$ cat config.mk
export PLATFORM = asap7
export DESIGN_NAME = q_credit_tx_flat
export DESIGN_NICKNAME = d
export VERILOG_FILES = /design/src/rtl/q_credit_pkg.sv /design/src/rtl/q_credit_tx_if.sv /design/src/rtl/q_credit_buf.sv /design/src/rtl/q_credit_tx.sv /design/src/flat_wrapper.sv
export SDC_FILE = /design/constraint.sdc
export NUM_CORES = 1
export LEC_CHECK = 0
export CAP_MARGIN = 20
export CORE_ASPECT_RATIO = 0.5
export CORE_UTILIZATION = 45
export CORNER = BC
export CTS_BUF_LIST = BUFx16f_ASAP7_75t_R
export DETAILED_ROUTE_END_ITERATION = 16
export DONT_BUFFER_PORTS = 1
export PLACE_DENSITY_LB_ADDON = 0.1
export SETUP_SLACK_MARGIN = 30.0
export SLEW_MARGIN = 20
export SYNTH_ARGS = -nofsm -noshare
export SYNTH_HDL_FRONTEND = slang
export SYNTH_HIERARCHICAL = 1
export SYNTH_MINIMUM_KEEP_SIZE = 0
export SYNTH_SLANG_ARGS = --single-unit
$ cat constraint.sdc
# times in ps, capacitances in fF
create_clock -name CLK -period 390 [get_ports CLK]
set_input_delay 78 -clock CLK [delete_from_list [all_inputs] [get_ports CLK]]
set_output_delay 78 -clock CLK [all_outputs]
set_load 1 [all_outputs]
$ cat src/rtl/q_credit_pkg.sv
// Shared pointer type and wrap helper for the credit-link queues (tx buffer and receive side).
package q_credit_pkg;

  // Fixed index width covers buffers up to 256 entries; users slice the low bits they need.
  localparam int unsigned PtrIdxW = 8;

  typedef struct packed {
    logic               msb;
    logic [PtrIdxW-1:0] index;
  } q_ptr_t;

  function automatic q_ptr_t ptr_inc(q_ptr_t ptr, int unsigned depth);
    q_ptr_t nxt;
    if (ptr.index == PtrIdxW'(depth - 1)) begin
      nxt.index = '0;
      nxt.msb   = ~ptr.msb;
    end else begin
      nxt.index = ptr.index + PtrIdxW'(1);
      nxt.msb   = ptr.msb;
    end
    return nxt;
  endfunction

endpackage

$ cat src/rtl/q_credit_tx_if.sv
// Upstream ready-valid and downstream credit link bundled for q_credit_tx.
interface q_credit_tx_if #(
  parameter int unsigned DATA_WIDTH = 32
);
  logic                  in_valid;
  logic [DATA_WIDTH-1:0] in_data;
  logic                  in_ready;
  logic                  tx_valid;
  logic [DATA_WIDTH-1:0] tx_data;
  logic                  credit_return;

  modport master (
    input  in_valid, in_data, credit_return,
    output in_ready, tx_valid, tx_data
  );

  modport slave (
    output in_valid, in_data, credit_return,
    input  in_ready, tx_valid, tx_data
  );
endinterface

$ cat src/rtl/q_credit_buf.sv
// Circular FIFO with {msb, index} pointers; depth need not be a power of two.
module q_credit_buf
  import q_credit_pkg::*;
#(
  parameter int unsigned DATA_WIDTH  = 32,
  parameter int unsigned BUF_ENTRIES = 2
) (
  input  logic                  CLK,
  input  logic                  RST,
  input  logic                  push,
  input  logic [DATA_WIDTH-1:0] push_data,
  input  logic                  pop,
  output logic                  full,
  output logic                  empty,
  output logic [DATA_WIDTH-1:0] head
);

  localparam int unsigned IdxW = $clog2(BUF_ENTRIES);

  logic [DATA_WIDTH-1:0] mem [BUF_ENTRIES];
  q_ptr_t wr_q, wr_d, rd_q, rd_d;
  logic   push_en, pop_en;

  assign full    = (wr_q.index == rd_q.index) && (wr_q.msb != rd_q.msb);
  assign empty   = (wr_q == rd_q);
  assign head    = mem[rd_q.index[IdxW-1:0]];
  assign push_en = push & ~full;
  assign pop_en  = pop & ~empty;

  always_comb begin
    wr_d = push_en ? ptr_inc(wr_q, BUF_ENTRIES) : wr_q;
    rd_d = pop_en  ? ptr_inc(rd_q, BUF_ENTRIES) : rd_q;
  end

  always_ff @(posedge CLK) begin
    if (RST) begin
      wr_q <= '0;
      rd_q <= '0;
    end else begin
      wr_q <= wr_d;
      rd_q <= rd_d;
    end
  end

  always_ff @(posedge CLK) begin
    if (push_en) mem[wr_q.index[IdxW-1:0]] <= push_data;
  end

endmodule

$ cat src/rtl/q_credit_tx.sv
// Credit-managed transmitter: buffers upstream beats and sends one per held credit.
// Define Q_CREDIT_TX_BYPASS_EN to let a beat skip an empty buffer (1-cycle latency).
module q_credit_tx
  import q_credit_pkg::*;
#(
  parameter int unsigned DATA_WIDTH     = 32,
  parameter int unsigned NUM_CREDITS    = 4,
  parameter int unsigned LOG_CREDIT_CNT = $clog2(NUM_CREDITS + 1),
  parameter int unsigned BUF_ENTRIES    = 2
) (
  input  logic                      CLK,
  input  logic                      RST,
  q_credit_tx_if.master             bus,
  output logic [LOG_CREDIT_CNT-1:0] credits_avail,
  output logic                      credit_err,
  output logic                      idle
);

  localparam logic [LOG_CREDIT_CNT-1:0] MaxCred = LOG_CREDIT_CNT'(NUM_CREDITS);

  logic                      buf_full, buf_empty;
  logic [DATA_WIDTH-1:0]     head;
  logic                      accept, bypass, push, pop, send, has_credit, saturate;
  logic                      tx_valid_q, tx_valid_d;
  logic [DATA_WIDTH-1:0]     tx_data_q, tx_data_d;
  logic [LOG_CREDIT_CNT-1:0] cred_q, cred_d;
  logic                      err_q, err_d;

  q_credit_buf #(
    .DATA_WIDTH  (DATA_WIDTH),
    .BUF_ENTRIES (BUF_ENTRIES)
  ) u_buf (
    .CLK       (CLK),
    .RST       (RST),
    .push      (push),
    .push_data (bus.in_data),
    .pop       (pop),
    .full      (buf_full),
    .empty     (buf_empty),
    .head      (head)
  );

  assign bus.in_ready = ~buf_full & ~RST;

  always_comb begin
    has_credit = (cred_q != '0);
    accept     = bus.in_valid & bus.in_ready;
`ifdef Q_CREDIT_TX_BYPASS_EN
    bypass     = accept & buf_empty & has_credit;
`else
    bypass     = 1'b0;
`endif
    pop        = ~buf_empty & has_credit;
    push       = accept & ~bypass;
    send       = pop | bypass;
    tx_valid_d = send;
    tx_data_d  = pop ? head : (bypass ? bus.in_data : tx_data_q);
    // A return at full count with nothing spent has nowhere to go.
    saturate   = bus.credit_return & ~send & (cred_q == MaxCred);
    cred_d     = cred_q;
    if (send && !bus.credit_return) begin
      cred_d = cred_q - LOG_CREDIT_CNT'(1);
    end else if (!send && bus.credit_return && !saturate) begin
      cred_d = cred_q + LOG_CREDIT_CNT'(1);
    end
    err_d      = err_q | saturate;
  end

  always_ff @(posedge CLK) begin
    if (RST) begin
      tx_valid_q <= 1'b0;
      tx_data_q  <= '0;
      cred_q     <= MaxCred;
      err_q      <= 1'b0;
    end else begin
      tx_valid_q <= tx_valid_d;
      tx_data_q  <= tx_data_d;
      cred_q     <= cred_d;
      err_q      <= err_d;
    end
  end

  assign bus.tx_valid  = tx_valid_q;
  assign bus.tx_data   = tx_data_q;
  assign credits_avail = cred_q;
  assign credit_err    = err_q;
  assign idle          = buf_empty & ~tx_valid_q & (cred_q == MaxCred);

endmodule

$ cat src/flat_wrapper.sv
// flat-port wrapper written by rule: the top's interface ports become plain ports
module q_credit_tx_flat import q_credit_pkg::*;
#(
  parameter int unsigned DATA_WIDTH     = 32,
  parameter int unsigned NUM_CREDITS    = 4,
  parameter int unsigned LOG_CREDIT_CNT = $clog2(NUM_CREDITS + 1),
  parameter int unsigned BUF_ENTRIES    = 2
)
  (CLK, RST, credits_avail, credit_err, idle, bus_in_valid, bus_in_data, bus_credit_return, bus_in_ready, bus_tx_valid, bus_tx_data);
  q_credit_tx_if #(.DATA_WIDTH(DATA_WIDTH)) bus_i ();
  input  logic CLK;
  input  logic RST;
  output logic [LOG_CREDIT_CNT-1:0] credits_avail;
  output logic credit_err;
  output logic idle;
  input wire logic [$bits(bus_i.in_valid)-1:0] bus_in_valid;
  input wire logic [$bits(bus_i.in_data)-1:0] bus_in_data;
  input wire logic [$bits(bus_i.credit_return)-1:0] bus_credit_return;
  output wire logic [$bits(bus_i.in_ready)-1:0] bus_in_ready;
  output wire logic [$bits(bus_i.tx_valid)-1:0] bus_tx_valid;
  output wire logic [$bits(bus_i.tx_data)-1:0] bus_tx_data;
  assign bus_i.in_valid = bus_in_valid;
  assign bus_i.in_data = bus_in_data;
  assign bus_i.credit_return = bus_credit_return;
  assign bus_in_ready = bus_i.in_ready;
  assign bus_tx_valid = bus_i.tx_valid;
  assign bus_tx_data = bus_i.tx_data;
  q_credit_tx #(.DATA_WIDTH(DATA_WIDTH), .NUM_CREDITS(NUM_CREDITS), .LOG_CREDIT_CNT(LOG_CREDIT_CNT), .BUF_ENTRIES(BUF_ENTRIES)) u_core (.CLK(CLK), .RST(RST), .bus(bus_i), .credits_avail(credits_avail), .credit_err(credit_err), .idle(idle));
endmodule
# After elaboration in Yosys (flattened, before gate mapping)

Memory sizes are Yosys's and may differ from the RTL's. A register that Yosys moved wholly into a read port is not among the register bits.
Index checks and enable logic that the tools add are counted.

Flip-flop bits (word level): 23
Memory bits (writable): 64
Bits of input ports: 36
Output and inout port bits: 39
Memories kept: 1

Add/subtract/negate cells: 4
Equal/unequal tests: 6
Mux-type cells: 6
Bitwise operators: 17
Reduce and logical (&&, ||, !) cells: 11

Memories:

| name             | depth | bits a word | rd ports | clocked after Yosys merged registers in | write ports | line               | source |
|---|---|---|---|---|---|---|---|
| u_core.u_buf.mem | 2     | 32          | 1        | 1                                       | 1           | q_credit_buf.sv:20 | `logic [DATA_WIDTH-1:0] mem [BUF_ENTRIES];` |

Operators by type and width:

| operator              | count |
|---|---|
| $add A8 B1 Y8 const B | 2 |
| $eq A8 B1 Y1 const B  | 2 |
| $mux W8               | 2 |
| $and A1 B1 Y1         | 9 |
| $eq A9 B9 Y1          | 1 |
| $eq A8 B8 Y1          | 1 |
| $not A1 Y1            | 7 |
| $mux W3               | 2 |
| $logic_and A1 B1 Y1   | 4 |
| $reduce_and A2 Y1     | 2 |
| $add A3 B1 Y3 const B | 1 |
| $eq A3 B3 Y1 const B  | 1 |
| $logic_not A1 Y1      | 3 |
| $reduce_bool A3 Y1    | 1 |
| $sub A3 B1 Y3 const B | 1 |
| $mux W1               | 2 |
| $reduce_bool A2 Y1    | 1 |
| $ne A1 B1 Y1          | 1 |
| $or A1 B1 Y1          | 1 |

# Logic depth before layout (Yosys ltp)

Gate-level depths: netlist (run 1).

Depth after elaboration: 10
Gate-level depth with buffers: 13
Mapped depth without buffers: 10

# Modules after synthesis

Netlist (run 1), hierarchy kept.

By module, submodules not included:

| module       | instances | cells an instance | area each (µm²) | seq. area each (µm²) |
|---|---|---|---|---|
| q_credit_buf | 1         | 446               | 58.451          | 24.203 |
| q_credit_tx  | 1         | 186               | 23.867          | 10.789 |

# Worst setup path before layout (run 1)

OpenSTA, ideal clock, no wires.

Path kind: reg-to-output
From: reg u_core/u_buf/rd_q[4] (netlist bit)
To: out idle
Arrival: 207.3 ps
Data required time: 312.0 ps
Slack: 104.7 ps
Cell stages (with the launch flop): 8
Cells stage by stage: DFFHQNx1 -> XOR2x2 -> OR4x1 -> OR3x1 -> BUFx3 -> INVx4 -> BUFx2 -> AND5x1

Longest elaborated chain between the ends: 3

Ends and longest elaborated chain:

| what                        | line               | source |
|---|---|---|
| start: declaration          | q_credit_buf.sv:21 | `q_ptr_t wr_q, wr_d, rd_q, rd_d;` |
| start signal: assignment    | q_credit_buf.sv:41 | `rd_q <= rd_d;` |
| $eq A9 B9 Y1                | q_credit_buf.sv:25 | `assign empty = (wr_q == rd_q);` |
| named net u_core.buf_empty  | q_credit_tx.sv:21  | `logic buf_full, buf_empty;` |
| $and A1 B1 Y1 (2 in series) | q_credit_tx.sv:87  | `assign idle = buf_empty & ~tx_valid_q & (cred_q == MaxCred);` |
| end: declaration            | flat_wrapper.sv:15 | `output logic idle;` |

The timed path passes the listed nets, and every way through them passes these cells.

# Worst setup path in the final report (run 1)

From: reg u_core/u_buf/wr_q[0] (netlist bit)
To: out idle

Longest elaborated chain between the ends: 3

Ends and longest elaborated chain:

| what                        | line               | source |
|---|---|---|
| start: declaration          | q_credit_buf.sv:21 |  |
| start signal: assignment    | q_credit_buf.sv:40 | `wr_q <= wr_d;` |
| $eq A9 B9 Y1                | q_credit_buf.sv:25 |  |
| named net u_core.buf_empty  | q_credit_tx.sv:21  |  |
| $and A1 B1 Y1 (2 in series) | q_credit_tx.sv:87  |  |

The timed path passes the listed nets, and every way through them passes these cells.

==> metrics.csv, run 1 <==
stage,metric,value,unit
critical_path,cp_max_fo,12,
layout,multiInputGateArea,39.10,um2
synthesis,synth_cell_types,34,
placed_design,placed_cells,662,
power_and_ir_drop,switchingPower,0.5321,mW
critical_path,critPathBufInv,1,
layout,instances_no_fill,694,
synthesis,ys_ff_latch,120,
layout,finalNetCount,648,
synthesis,synthCells,632,
route,wl_per_cell,2.160,um
route,highest_layer,M5,
critical_path,worst-endpoint-required,312,ps
cts,root_buffer,BUFx16f,
power_and_ir_drop,combPwrFrac,0.232,
grt,grtUsageTotal,0.07656,
status,status,completed,
layout,stdcell_area,88.60,um2
synthesis,ys_seq_area_frac,0.4251,
grt,grt_pass1_wl,2356,um
layout,seqCellArea,35.01,um2
cts,cts_tree,built,
layout,drive_gt1_frac,0.3397,
power_and_ir_drop,p_per_area,22440,mW/mm2
synthesis,yosys.area.top_type_share,0.4251,
critical_path,worstSetupPathType,flop to output port,
die,start_util,0.4570,
die,io_pins,75,
grt,grt_pass1_vias,4519,
sta,worst_slack,36.83,ps
route,firstDrtPassIters,4,
synthesis,syn_area,82.32,um2
sta,finalCritPeriodShare,0.9056,
synthesis,netlist_top_cells_area,"DFFHQNx1 (43%), OA21x2 (13%), NAND2x1 (11%)",
cts,post-cts-setup-buffers,0,
synthesis,synth_nets,668,
layout,mostFrequentLayoutCells,"DFFHQNx1 (119), NAND2x1 (106), OA21x2 (103)",
critical_path,crit_path_end_kind,output port,
cts,cts_num_sinks,120,
route,wl_m3,637,um
sta,rsz0062_at_grt,false,
route,m4_wirelength,141,um
synthesis,synth_top_flop_cell,DFFHQNx1,
die,num_rows,35,
synthesis,avgSynthCellArea,0.1303,um2
critical_path,critical-path-max-stage-delay,60,ps
route,drtAntennaViolNets,0,
route,drc_errors,0,
power_and_ir_drop,p_int,1.456,mW
critical_path,critPathArrivalTime,275,ps
sta,setup_violations,0,
power_and_ir_drop,power_frac_clock,0.383,
sta,setup-tns-final,0,ps
synthesis,synth_top_cell_by_area,DFFHQNx1,
sta,layout_min_cycle_time,353.2,ps
sta,hold_slack,28.42,ps
cts,post_cts_resized,0,
sta,finClkSkew,4.195,ps
flow_run,drv_cap,0,
placed_design,placement.cell_area,80.86,um2
cts,h-tree-depth,4,
critical_path,path_delay_family,simple AND/OR/NAND/NOR gates,
grt,grt_overflow_total,0,
route,vias,4891,
critical_path,critPathLaunchType,flop,
die,fp.coreArea,180.1,um2
layout,nFillCells,860,
synthesis,synth_warnings,34,
layout,layout_commonest_cell,DFFHQNx1,
critical_path,worstPathCellList,"XOR2x2, OR4x1, OR3x1, INVx4, AND5x1",
critical_path,cp_slowest_cell,DFFHQNx1,
power_and_ir_drop,swShare,0.2676,
placed_design,pre_cts_slack,64.21,ps
sta,relSlewSlack,0.4898,
sta,final-max-slew-violation-count,0,
die,die_w,21.13,um
cts,cts_hold_buf,0,
route,wl_m2,643,um
sta,fmax,2831,MHz
die,fp.dieH,11.56,um
placed_design,portBuffers,0,
synthesis,async_flop_share,0,
power_and_ir_drop,fin_total_pwr,1.989,mW
layout,postLayoutCoreUtil,0.4919,
cts,clkTransAtPathRegs,8,ps
power_and_ir_drop,ir_worst_vdd,6.984,mV
die,dieArea,244.3,um2
layout,num_antenna_cells,0,
power_and_ir_drop,power_frac_seq,0.385,
sta,worst_pin_slew,163.3,ps
cts,cts.path.max_buffers,2,
route,vias_per_cell,7.048,
placed_design,hpwl,962.8,um
sta,timing.final.hold_violations,0,
layout,area_growth,7.633,%
route,drtIter0Drc,128,
placed_design,gp_congestion,0.5503,
cts,cts_made_buffers,17,
worst_hold_path,hold_class,input pin to flop,
route,drt-total-wl,1499,um
power_and_ir_drop,leakagePower,58.07,nW
cts,insertion_delay,46,ps
grt,grt_start_max_net_pins,48,
## cells in the mapped netlist, types with 5 or more instances
cell        n
OR3x1      40
OAI21x1     5
NOR2x1      9
AO21x1     10
DFFHQNx1  120
AND4x1      6
BUFx3      17
XNOR2x1     5
NAND2x1   106
AND3x1     11
XNOR2x2     5
XOR2x2     10
OA211x2    38
BUFx6f      7
BUFx2      19
INVx1      83
OA21x2    103
## layout make-up
cell class	count	share of cell area
Timing Repair Buffer	7	0.009544
Clock buffer	22	0.07964
Timing Repair inverter	1	0.0006582
Clock inverter	9	0.007076
Sequential cell	120	0.3951
Multi-Input combinational cell	379	0.4413
Tap cell	70	0.02304
Inverter	86	0.04361
## routing by layer
metal / vias to the layer above / track usage
M1: 2027 / -
M2: 2593 / 0.1731
M3: 196 / 0.1330
M4: 75 / 0.04305
M5: 0 / 0.02996
M6: 0 / 0
M7: - / 0
## sequential cells by signal, indices dropped and copies added (netlist names), named ones only
register	count
u_core/bus.tx_valid	1
u_core/u_buf/wr_q	9
u_core/credits_avail	3
u_core/u_buf/rd_q	9
u_core/bus.tx_data	32
u_core/u_buf/mem	64
u_core/credit_err	1
## power by group through the flow
stage / logic (mW) / clock network [mW] / registers [mW]
after CTS: 0.465 / 0.769 / 0.766
after detailed placement: 0.463 / 0 / 0.777
final: 0.461 / 0.763 / 0.765
after global placement: 0.461 / 0 / 0.777
after global routing: 0.489 / 0.787 / 0.772
after floorplan: 0.466 / 0 / 0.757
## kinds of logic after synthesis
logic type | share of synthesized area
AND/OR/NAND/NOR | 0.2138
flip-flops | 0.4251
buffers and inverters | 0.09989
XOR/XNOR | 0.03985
AO/OA/AOI/OAI | 0.2214
## path summary, 6_finish.rpt
path,slack [ps],from,endpoint,depth (start not counted)
setup reg to reg,71,u_core/u_buf/wr_q[0]$_SDFFE_PP0P_,u_core/u_buf/rd_q[8]$_SDFFE_PP0P_,10
setup / recovery,37,u_core/u_buf/wr_q[0]$_SDFFE_PP0P_,idle,5
hold reg to reg,45,u_core/u_buf/mem[1][25]$_DFFE_PP_,u_core/u_buf/mem[1][25]$_DFFE_PP_,2
hold / removal,28,RST,u_core/u_buf/wr_q[1]$_SDFFE_PP0P_,1
(Power assumes the default switching activity.)
==> inputs of run 2 (changes only) <==
--- a/config.mk
+++ b/config.mk
@@ -6,12 +6,15 @@
 export NUM_CORES = 1
 export LEC_CHECK = 0
 export CAP_MARGIN = 20
+export CELL_PAD_IN_SITES_DETAIL_PLACEMENT = 1
+export CELL_PAD_IN_SITES_GLOBAL_PLACEMENT = 2
 export CORE_ASPECT_RATIO = 0.5
-export CORE_UTILIZATION = 45
+export CORE_UTILIZATION = 41
 export CORNER = BC
 export CTS_BUF_LIST = BUFx16f_ASAP7_75t_R
 export DETAILED_ROUTE_END_ITERATION = 16
 export DONT_BUFFER_PORTS = 1
+export GPL_TIMING_DRIVEN = 0
 export PLACE_DENSITY_LB_ADDON = 0.1
 export SETUP_SLACK_MARGIN = 30.0
 export SLEW_MARGIN = 20
==> run 2 against run 1 <==
Effect of this change:
- sequential share of layout area down 0.89 points
- final cell count grew 5.9%
- total power decreased by 4.5%
- first-iteration DRC count down 23%
- cell area rose by 2.5%
- fmax increased by 0.19%
- flip-flop and latch count stayed put
- clock power shrank 16%
- via count grew 7.2%
- clock skew grew 0.33 ps
- combinational power rose by 10%
- global-route usage up 0.46 points
==> metrics.csv, run 2 (synthesized netlist as in run 1, its figures left out) <==
stage,metric,value,unit,change
die,dieArea,264.9,um2,+8.4%
power_and_ir_drop,leakagePower,60.90,nW,+4.9%
die,io_pins,75,,unchanged
sta,timing.final.hold_violations,0,,unchanged
layout,largest_reg_flops,64,,unchanged
sta,setup_violations,0,,unchanged
critical_path,crit_path_end_kind,output port,,
critical_path,critPathBufInv,3,,+2
sta,rsz0062_at_grt,false,,
placed_design,hpwl,1222,um,+27%
route,vias_per_cell,7.135,,+1.2%
placed_design,gp_congestion,0.5220,,-5.1%
sta,hold_slack,26.01,ps,-2.411 ps
sta,worst_pin_slew,46.87,ps,-116.4 ps
cts,cts_num_sinks,120,,unchanged
sta,layout_min_cycle_time,352.5,ps,-0.6826 ps
route,wl_per_cell,2.327,um,+7.7%
placed_design,portBuffers,0,,unchanged
route,firstDrtPassIters,4,,unchanged
worst_hold_path,hold_class,input pin to flop,,
critical_path,worstSetupPathType,flop to output port,,
critical_path,worstPathCellList,"XOR2x2, OR4x1, OR3x1, BUFx3, INVx4, BUFx2, AND5x1",,
sta,final-max-slew-violation-count,0,,unchanged
critical_path,worst-endpoint-required,312,ps,about the same
critical_path,critPathArrivalTime,274,ps,about the same
cts,post_cts_resized,0,,unchanged
die,die_w,22.04,um,+4.3%
worst_hold_path,holdPathEnd,u_core/credits_avail[1]$_SDFFE_PP0P_,,
worst_hold_path,holdPathStages,1,,unchanged
critical_path,regToRegEndpoint,u_core/u_buf/rd_q[1]$_SDFFE_PP0P_,,
layout,mostFrequentLayoutCells,"DFFHQNx1 (115), NAND2x1 (106), OA21x2 (103)",,
power_and_ir_drop,fin_total_pwr,1.899,mW,-4.5%
status,status,completed,,
die,fp.coreArea,194.2,um2,+7.8%
critical_path,rr_startpoint,u_core/u_buf/wr_q[3]$_SDFFE_PP0P_,,
flow_run,drv_cap,0,,unchanged
grt,grt_pass1_wl,2675,um,+14%
layout,layout_commonest_cell,DFFHQNx1,,
cts,h-tree-depth,4,,unchanged
die,num_rows,36,,+2.9%
worst_hold_path,min-delay-start,RST,,
critical_path,cp_max_fo,10,,-2
cts,cts_tree,built,,
sta,finalCritPeriodShare,0.9038,,-0.001750
sta,fmax,2837,MHz,+0.19%
critical_path,critical-path-max-stage-delay,51,ps,-8 ps
cts,root_buffer,BUFx16f,,
cts,clkTransAtPathRegs,9,ps,about the same
layout,instances_no_fill,735,,+5.9%
cts,cts_hold_buf,0,,unchanged
sta,relSlewSlack,0.8535,,+0.3638
power_and_ir_drop,ir_worst_vdd,5.593,mV,-20%
grt,grt_pass1_vias,5104,,+13%
route,drtAntennaViolNets,0,,unchanged
route,drt-total-wl,1710,um,+14%
critical_path,critPathLaunchType,flop,,
cts,cts.path.max_buffers,2,,unchanged
layout,nFillCells,1243,,+45%
layout,drive_gt1_frac,0.3831,,+0.04336
grt,grtUsageTotal,0.08119,,+0.004621
sta,setup-tns-final,0,ps,unchanged
critical_path,cp_slowest_cell,DFFHQNx1,,
sta,worst_slack,37.51,ps,+0.6826 ps
cts,insertion_delay,47,ps,about the same
route,drtIter0Drc,98,,-23%
sta,finClkSkew,4.529,ps,+0.3335 ps
placed_design,placed_cells,704,,+6.3%
critical_path,rr_worst_depth,12,,+2
layout,area_growth,10.31,%,
grt,grt_overflow_total,0,,unchanged
cts,post-cts-setup-buffers,0,,unchanged
die,fp.dieH,12.02,um,+3.9%
placed_design,pre_cts_slack,84.82,ps,+20.60 ps
route,vias,5244,,+7.2%
cts,cts_made_buffers,17,,unchanged
layout,finalNetCount,687,,+6.0%
critical_path,path_delay_family,simple AND/OR/NAND/NOR gates,,
die,start_util,0.4239,,-0.03311
grt,grt_start_max_net_pins,17,,-65%
critical_path,rrSetupSlack,83,ps,+12 ps
power_and_ir_drop,p_per_area,20920,mW/mm2,-6.8%
route,drc_errors,0,,unchanged
layout,num_antenna_cells,0,,unchanged
## run 2: changes by cell type in the layout (fill, tap and decap cells not counted)
cell	change
BUFx4f	+4
DFFHQNx1	-4
INVx1	+1
BUFx6f	+3
INVx2	+3
DFFHQNx2	+4
BUFx2	+19
INVx6	-1
BUFx3	+14
BUFx16f	-5
INVx3	+1
## run 2: area by class of cell
class                           count  area, um2  area share
Sequential cell                   120      35.06      0.3862
Clock inverter                     14     0.8602    0.009473
Buffer                             47      4.359     0.04801
Tap cell                           72      2.100     0.02312
Clock buffer                       17      5.453     0.06005
Multi-Input combinational cell    379      39.10      0.4306
Inverter                           86      3.864     0.04255
## run 2: worst max path at each step
stage	start	end	slack (ps)	cells after the start
finish	u_core/u_buf/wr_q[3]$_SDFFE_PP0P_	idle	38	7
global route	u_core/u_buf/wr_q[3]$_SDFFE_PP0P_	idle	31	7
CTS	u_core/u_buf/wr_q[2]$_SDFFE_PP0P_	idle	32	7
detailed placement	u_core/u_buf/wr_q[2]$_SDFFE_PP0P_	u_core/u_buf/rd_q[1]$_SDFFE_PP0P_	85	12
global placement	u_core/u_buf/wr_q[2]$_SDFFE_PP0P_	idle	86	7
floorplan	u_core/u_buf/rd_q[4]$_SDFFE_PP0P_	idle	105	7
## run 2: worst reg2reg max path: cells and delay by family, from the launching register on
kind | cells | stage delay, ps
simple gates | 5 | 114
compound gates | 2 | 45
buf+inv | 4 | 60
flops | 1 | 51
xor+xnor | 1 | 25
## run 2: layer usage
| layer | vias to the layer above | GRT usage | wire length [um] | part of all wire |
|---|---|---|---|---|
| M7 | - | 0 | 0 | 0 |
| M6 | 0 | 0 | 0 | 0 |
| M5 | 0 | 0.02980 | 84 | 0.049 |
| M4 | 75 | 0.03558 | 113 | 0.066 |
| M3 | 184 | 0.1454 | 740 | 0.43 |
| M2 | 2880 | 0.1893 | 771 | 0.45 |
| M1 | 2105 | - | - | - |
## run 2: stage by stage
| step | util | instance area [um2] |
|---|---|---|
| after CTS | 0.4672 | 90.73 |
| after global placement | 0.4347 | 84.42 |
| after detailed placement | 0.4347 | 84.42 |
| after global routing | 0.4676 | 90.80 |
| after floorplan | - | 82.32 |
| final | 0.4676 | 90.80 |
## run 2: power by group
group          switching, mW  internal (mW)
logic                  0.226          0.282
clock network          0.230          0.409
registers             0.0741          0.678
total                  0.530           1.37
==> inputs of run 3 (changes only) <==
--- a/config.mk
+++ b/config.mk
@@ -8,8 +8,8 @@
 export CAP_MARGIN = 20
 export CELL_PAD_IN_SITES_DETAIL_PLACEMENT = 1
 export CELL_PAD_IN_SITES_GLOBAL_PLACEMENT = 2
-export CORE_ASPECT_RATIO = 0.5
-export CORE_UTILIZATION = 41
+export CORE_ASPECT_RATIO = 1.2
+export CORE_UTILIZATION = 40
 export CORNER = BC
 export CTS_BUF_LIST = BUFx16f_ASAP7_75t_R
 export DETAILED_ROUTE_END_ITERATION = 16
==> run 3 against run 2 <==
Effect of this change:
- critical path depth did not move
- first-iteration DRC count is 13% lower
- sequential share of layout area fell by 0.99 points
- wire length fell by 0.12%
- utilization is 0.44 points lower
- count of clock-buffer cells in the layout is 3 higher
- worst setup slack better by 2.4 ps
- fmax rose by 0.68%
- die area up 0.95%
- final cell count increased by 5.9%
- clock power is 16% higher
- non-clock buffer count unchanged
==> metrics.csv, run 3 (synthesized netlist as in run 1, its figures left out) <==
stage,metric,value,unit,change
placed_design,hpwl,1232,um,+0.81%
sta,relSlewSlack,0.8510,,-0.002559
cts,cts_made_buffers,17,,unchanged
placed_design,gp_congestion,0.5328,,+2.1%
layout,drive_gt1_frac,0.3855,,+0.002435
power_and_ir_drop,ir_worst_vdd,5.172,mV,-7.5%
grt,grt_start_max_net_pins,17,,unchanged
sta,setup-tns-final,0,ps,unchanged
die,io_pins,75,,unchanged
route,firstDrtPassIters,4,,unchanged
route,vias_per_cell,6.629,,-7.1%
layout,area_growth,13.16,%,
cts,cts_num_sinks,120,,unchanged
sta,layout_min_cycle_time,350.1,ps,-2.386 ps
cts,post-cts-setup-buffers,0,,unchanged
cts,cts.path.max_buffers,2,,unchanged
grt,grt_overflow_total,0,,unchanged
critical_path,critPathArrivalTime,272,ps,-2 ps
placed_design,portBuffers,0,,unchanged
die,num_rows,57,,+58%
power_and_ir_drop,p_per_area,21470,mW/mm2,+2.7%
route,drtAntennaViolNets,0,,unchanged
critical_path,critPathLaunchType,flop,,
power_and_ir_drop,leakagePower,62.10,nW,+2.0%
flow_run,drv_cap,0,,unchanged
sta,worst_pin_slew,47.69,ps,+0.8187 ps
critical_path,worst-endpoint-required,312,ps,about the same
cts,clkTransAtPathRegs,9,ps,about the same
route,drtIter0Drc,85,,-13%
layout,layout_commonest_cell,DFFHQNx1,,
die,fp.dieH,17.71,um,+47%
layout,mostFrequentLayoutCells,"DFFHQNx1 (116), NAND2x1 (106), OA21x2 (103)",,
layout,largest_reg_flops,64,,unchanged
critical_path,cp_max_fo,10,,unchanged
route,drt-total-wl,1708,um,-0.12%
sta,final-max-slew-violation-count,0,,unchanged
worst_hold_path,hold_class,input pin to flop,,
sta,setup_violations,0,,unchanged
sta,finalCritPeriodShare,0.8977,,-0.006117
die,fp.coreArea,201.1,um2,+3.6%
route,vias,5157,,-1.7%
die,dieArea,267.4,um2,+0.95%
die,start_util,0.4093,,-0.01457
grt,grtUsageTotal,0.07948,,-0.001710
critical_path,crit_path_end_kind,output port,,
placed_design,pre_cts_slack,84.21,ps,-0.6039 ps
cts,cts_hold_buf,0,,unchanged
cts,root_buffer,BUFx16f,,
cts,h-tree-depth,4,,unchanged
layout,nFillCells,1264,,+1.7%
layout,finalNetCount,687,,unchanged
grt,grt_pass1_vias,5330,,+4.4%
grt,grt_pass1_wl,2676,um,about the same
layout,num_antenna_cells,0,,unchanged
sta,timing.final.hold_violations,0,,unchanged
sta,finClkSkew,4.745,ps,+0.2164 ps
sta,fmax,2856,MHz,+0.68%
cts,cts_tree,built,,
cts,post_cts_resized,0,,unchanged
route,drc_errors,0,,unchanged
route,wl_per_cell,2.195,um,-5.6%
critical_path,worstSetupPathType,flop to output port,,
sta,worst_slack,39.89,ps,+2.385 ps
die,die_w,15.10,um,-32%
sta,rsz0062_at_grt,false,,
sta,hold_slack,25.73,ps,-0.2738 ps
cts,insertion_delay,46,ps,about the same
status,status,completed,,
run 3: changes by cell type in the layout (fill, tap and decap cells not counted), sizes merged:
cell,before,now
INV,100,98
BUF,64,67
run 3: layout make-up:
class / instances / area, um2 / area share
Buffer: 47 / 4.359 / 0.04680
Clock buffer: 20 / 6.415 / 0.06887
Clock inverter: 12 / 1.035 / 0.01111
Sequential cell: 120 / 35.05 / 0.3763
Inverter: 86 / 3.864 / 0.04148
Tap cell: 114 / 3.324 / 0.03569
Multi-Input combinational cell: 379 / 39.10 / 0.4198
run 3: path summary, 6_finish.rpt:
check / startpoint / to / slack (ps) / cells after the start
max: u_core/u_buf/rd_q[0]$_SDFFE_PP0P_ / idle / 40 / 7
min: RST / u_core/credits_avail[1]$_SDFFE_PP0P_ / 26 / 1
max reg2reg: u_core/u_buf/rd_q[0]$_SDFFE_PP0P_ / u_core/u_buf/rd_q[1]$_SDFFE_PP0P_ / 92 / 12
min reg2reg: u_core/u_buf/mem[1][0]$_DFFE_PP_ / u_core/u_buf/mem[1][0]$_DFFE_PP_ / 45 / 2
run 3: worst max-delay path: stages, from the launching register on:
cell and delay [ps]:
DFFHQNx1 55, XOR2x2 26, OR4x1 27, OR3x1 22
BUFx3 21, INVx4 12, BUFx2 27, AND5x1 33
run 3: routing by layer:
| metal | vias to the layer above | wire length [um] | track usage |
|---|---|---|---|
| M1 | 2107 | - | - |
| M2 | 2811 | 651 | 0.1551 |
| M3 | 170 | 846 | 0.1677 |
| M4 | 69 | 125 | 0.03332 |
| M5 | 0 | 85 | 0.03060 |
| M6 | 0 | 0 | 0 |
| M7 | - | 0 | 0 |
run 3: metrics by stage:
stage | power (mW) | instance area, um2 | cells | utilization
finish | 2.000 | 93.15 | 778 | 0.4632
global route | 2.057 | 93.15 | 778 | 0.4632
CTS | 2.013 | 93.09 | 778 | 0.4629
detailed placement | 1.278 | 85.64 | 746 | 0.4258
global placement | 1.272 | 85.64 | 746 | 0.4258
floorplan | 1.223 | 82.32 | 632 | -
run 3: power breakdown:
group / switching, mW / total, mW / internal, mW / leakage [nW]
sequential: 0.0740 / 0.751 / 0.677 / 18.4
combinational: 0.228 / 0.510 / 0.282 / 36.4
clock: 0.255 / 0.739 / 0.484 / 7.29
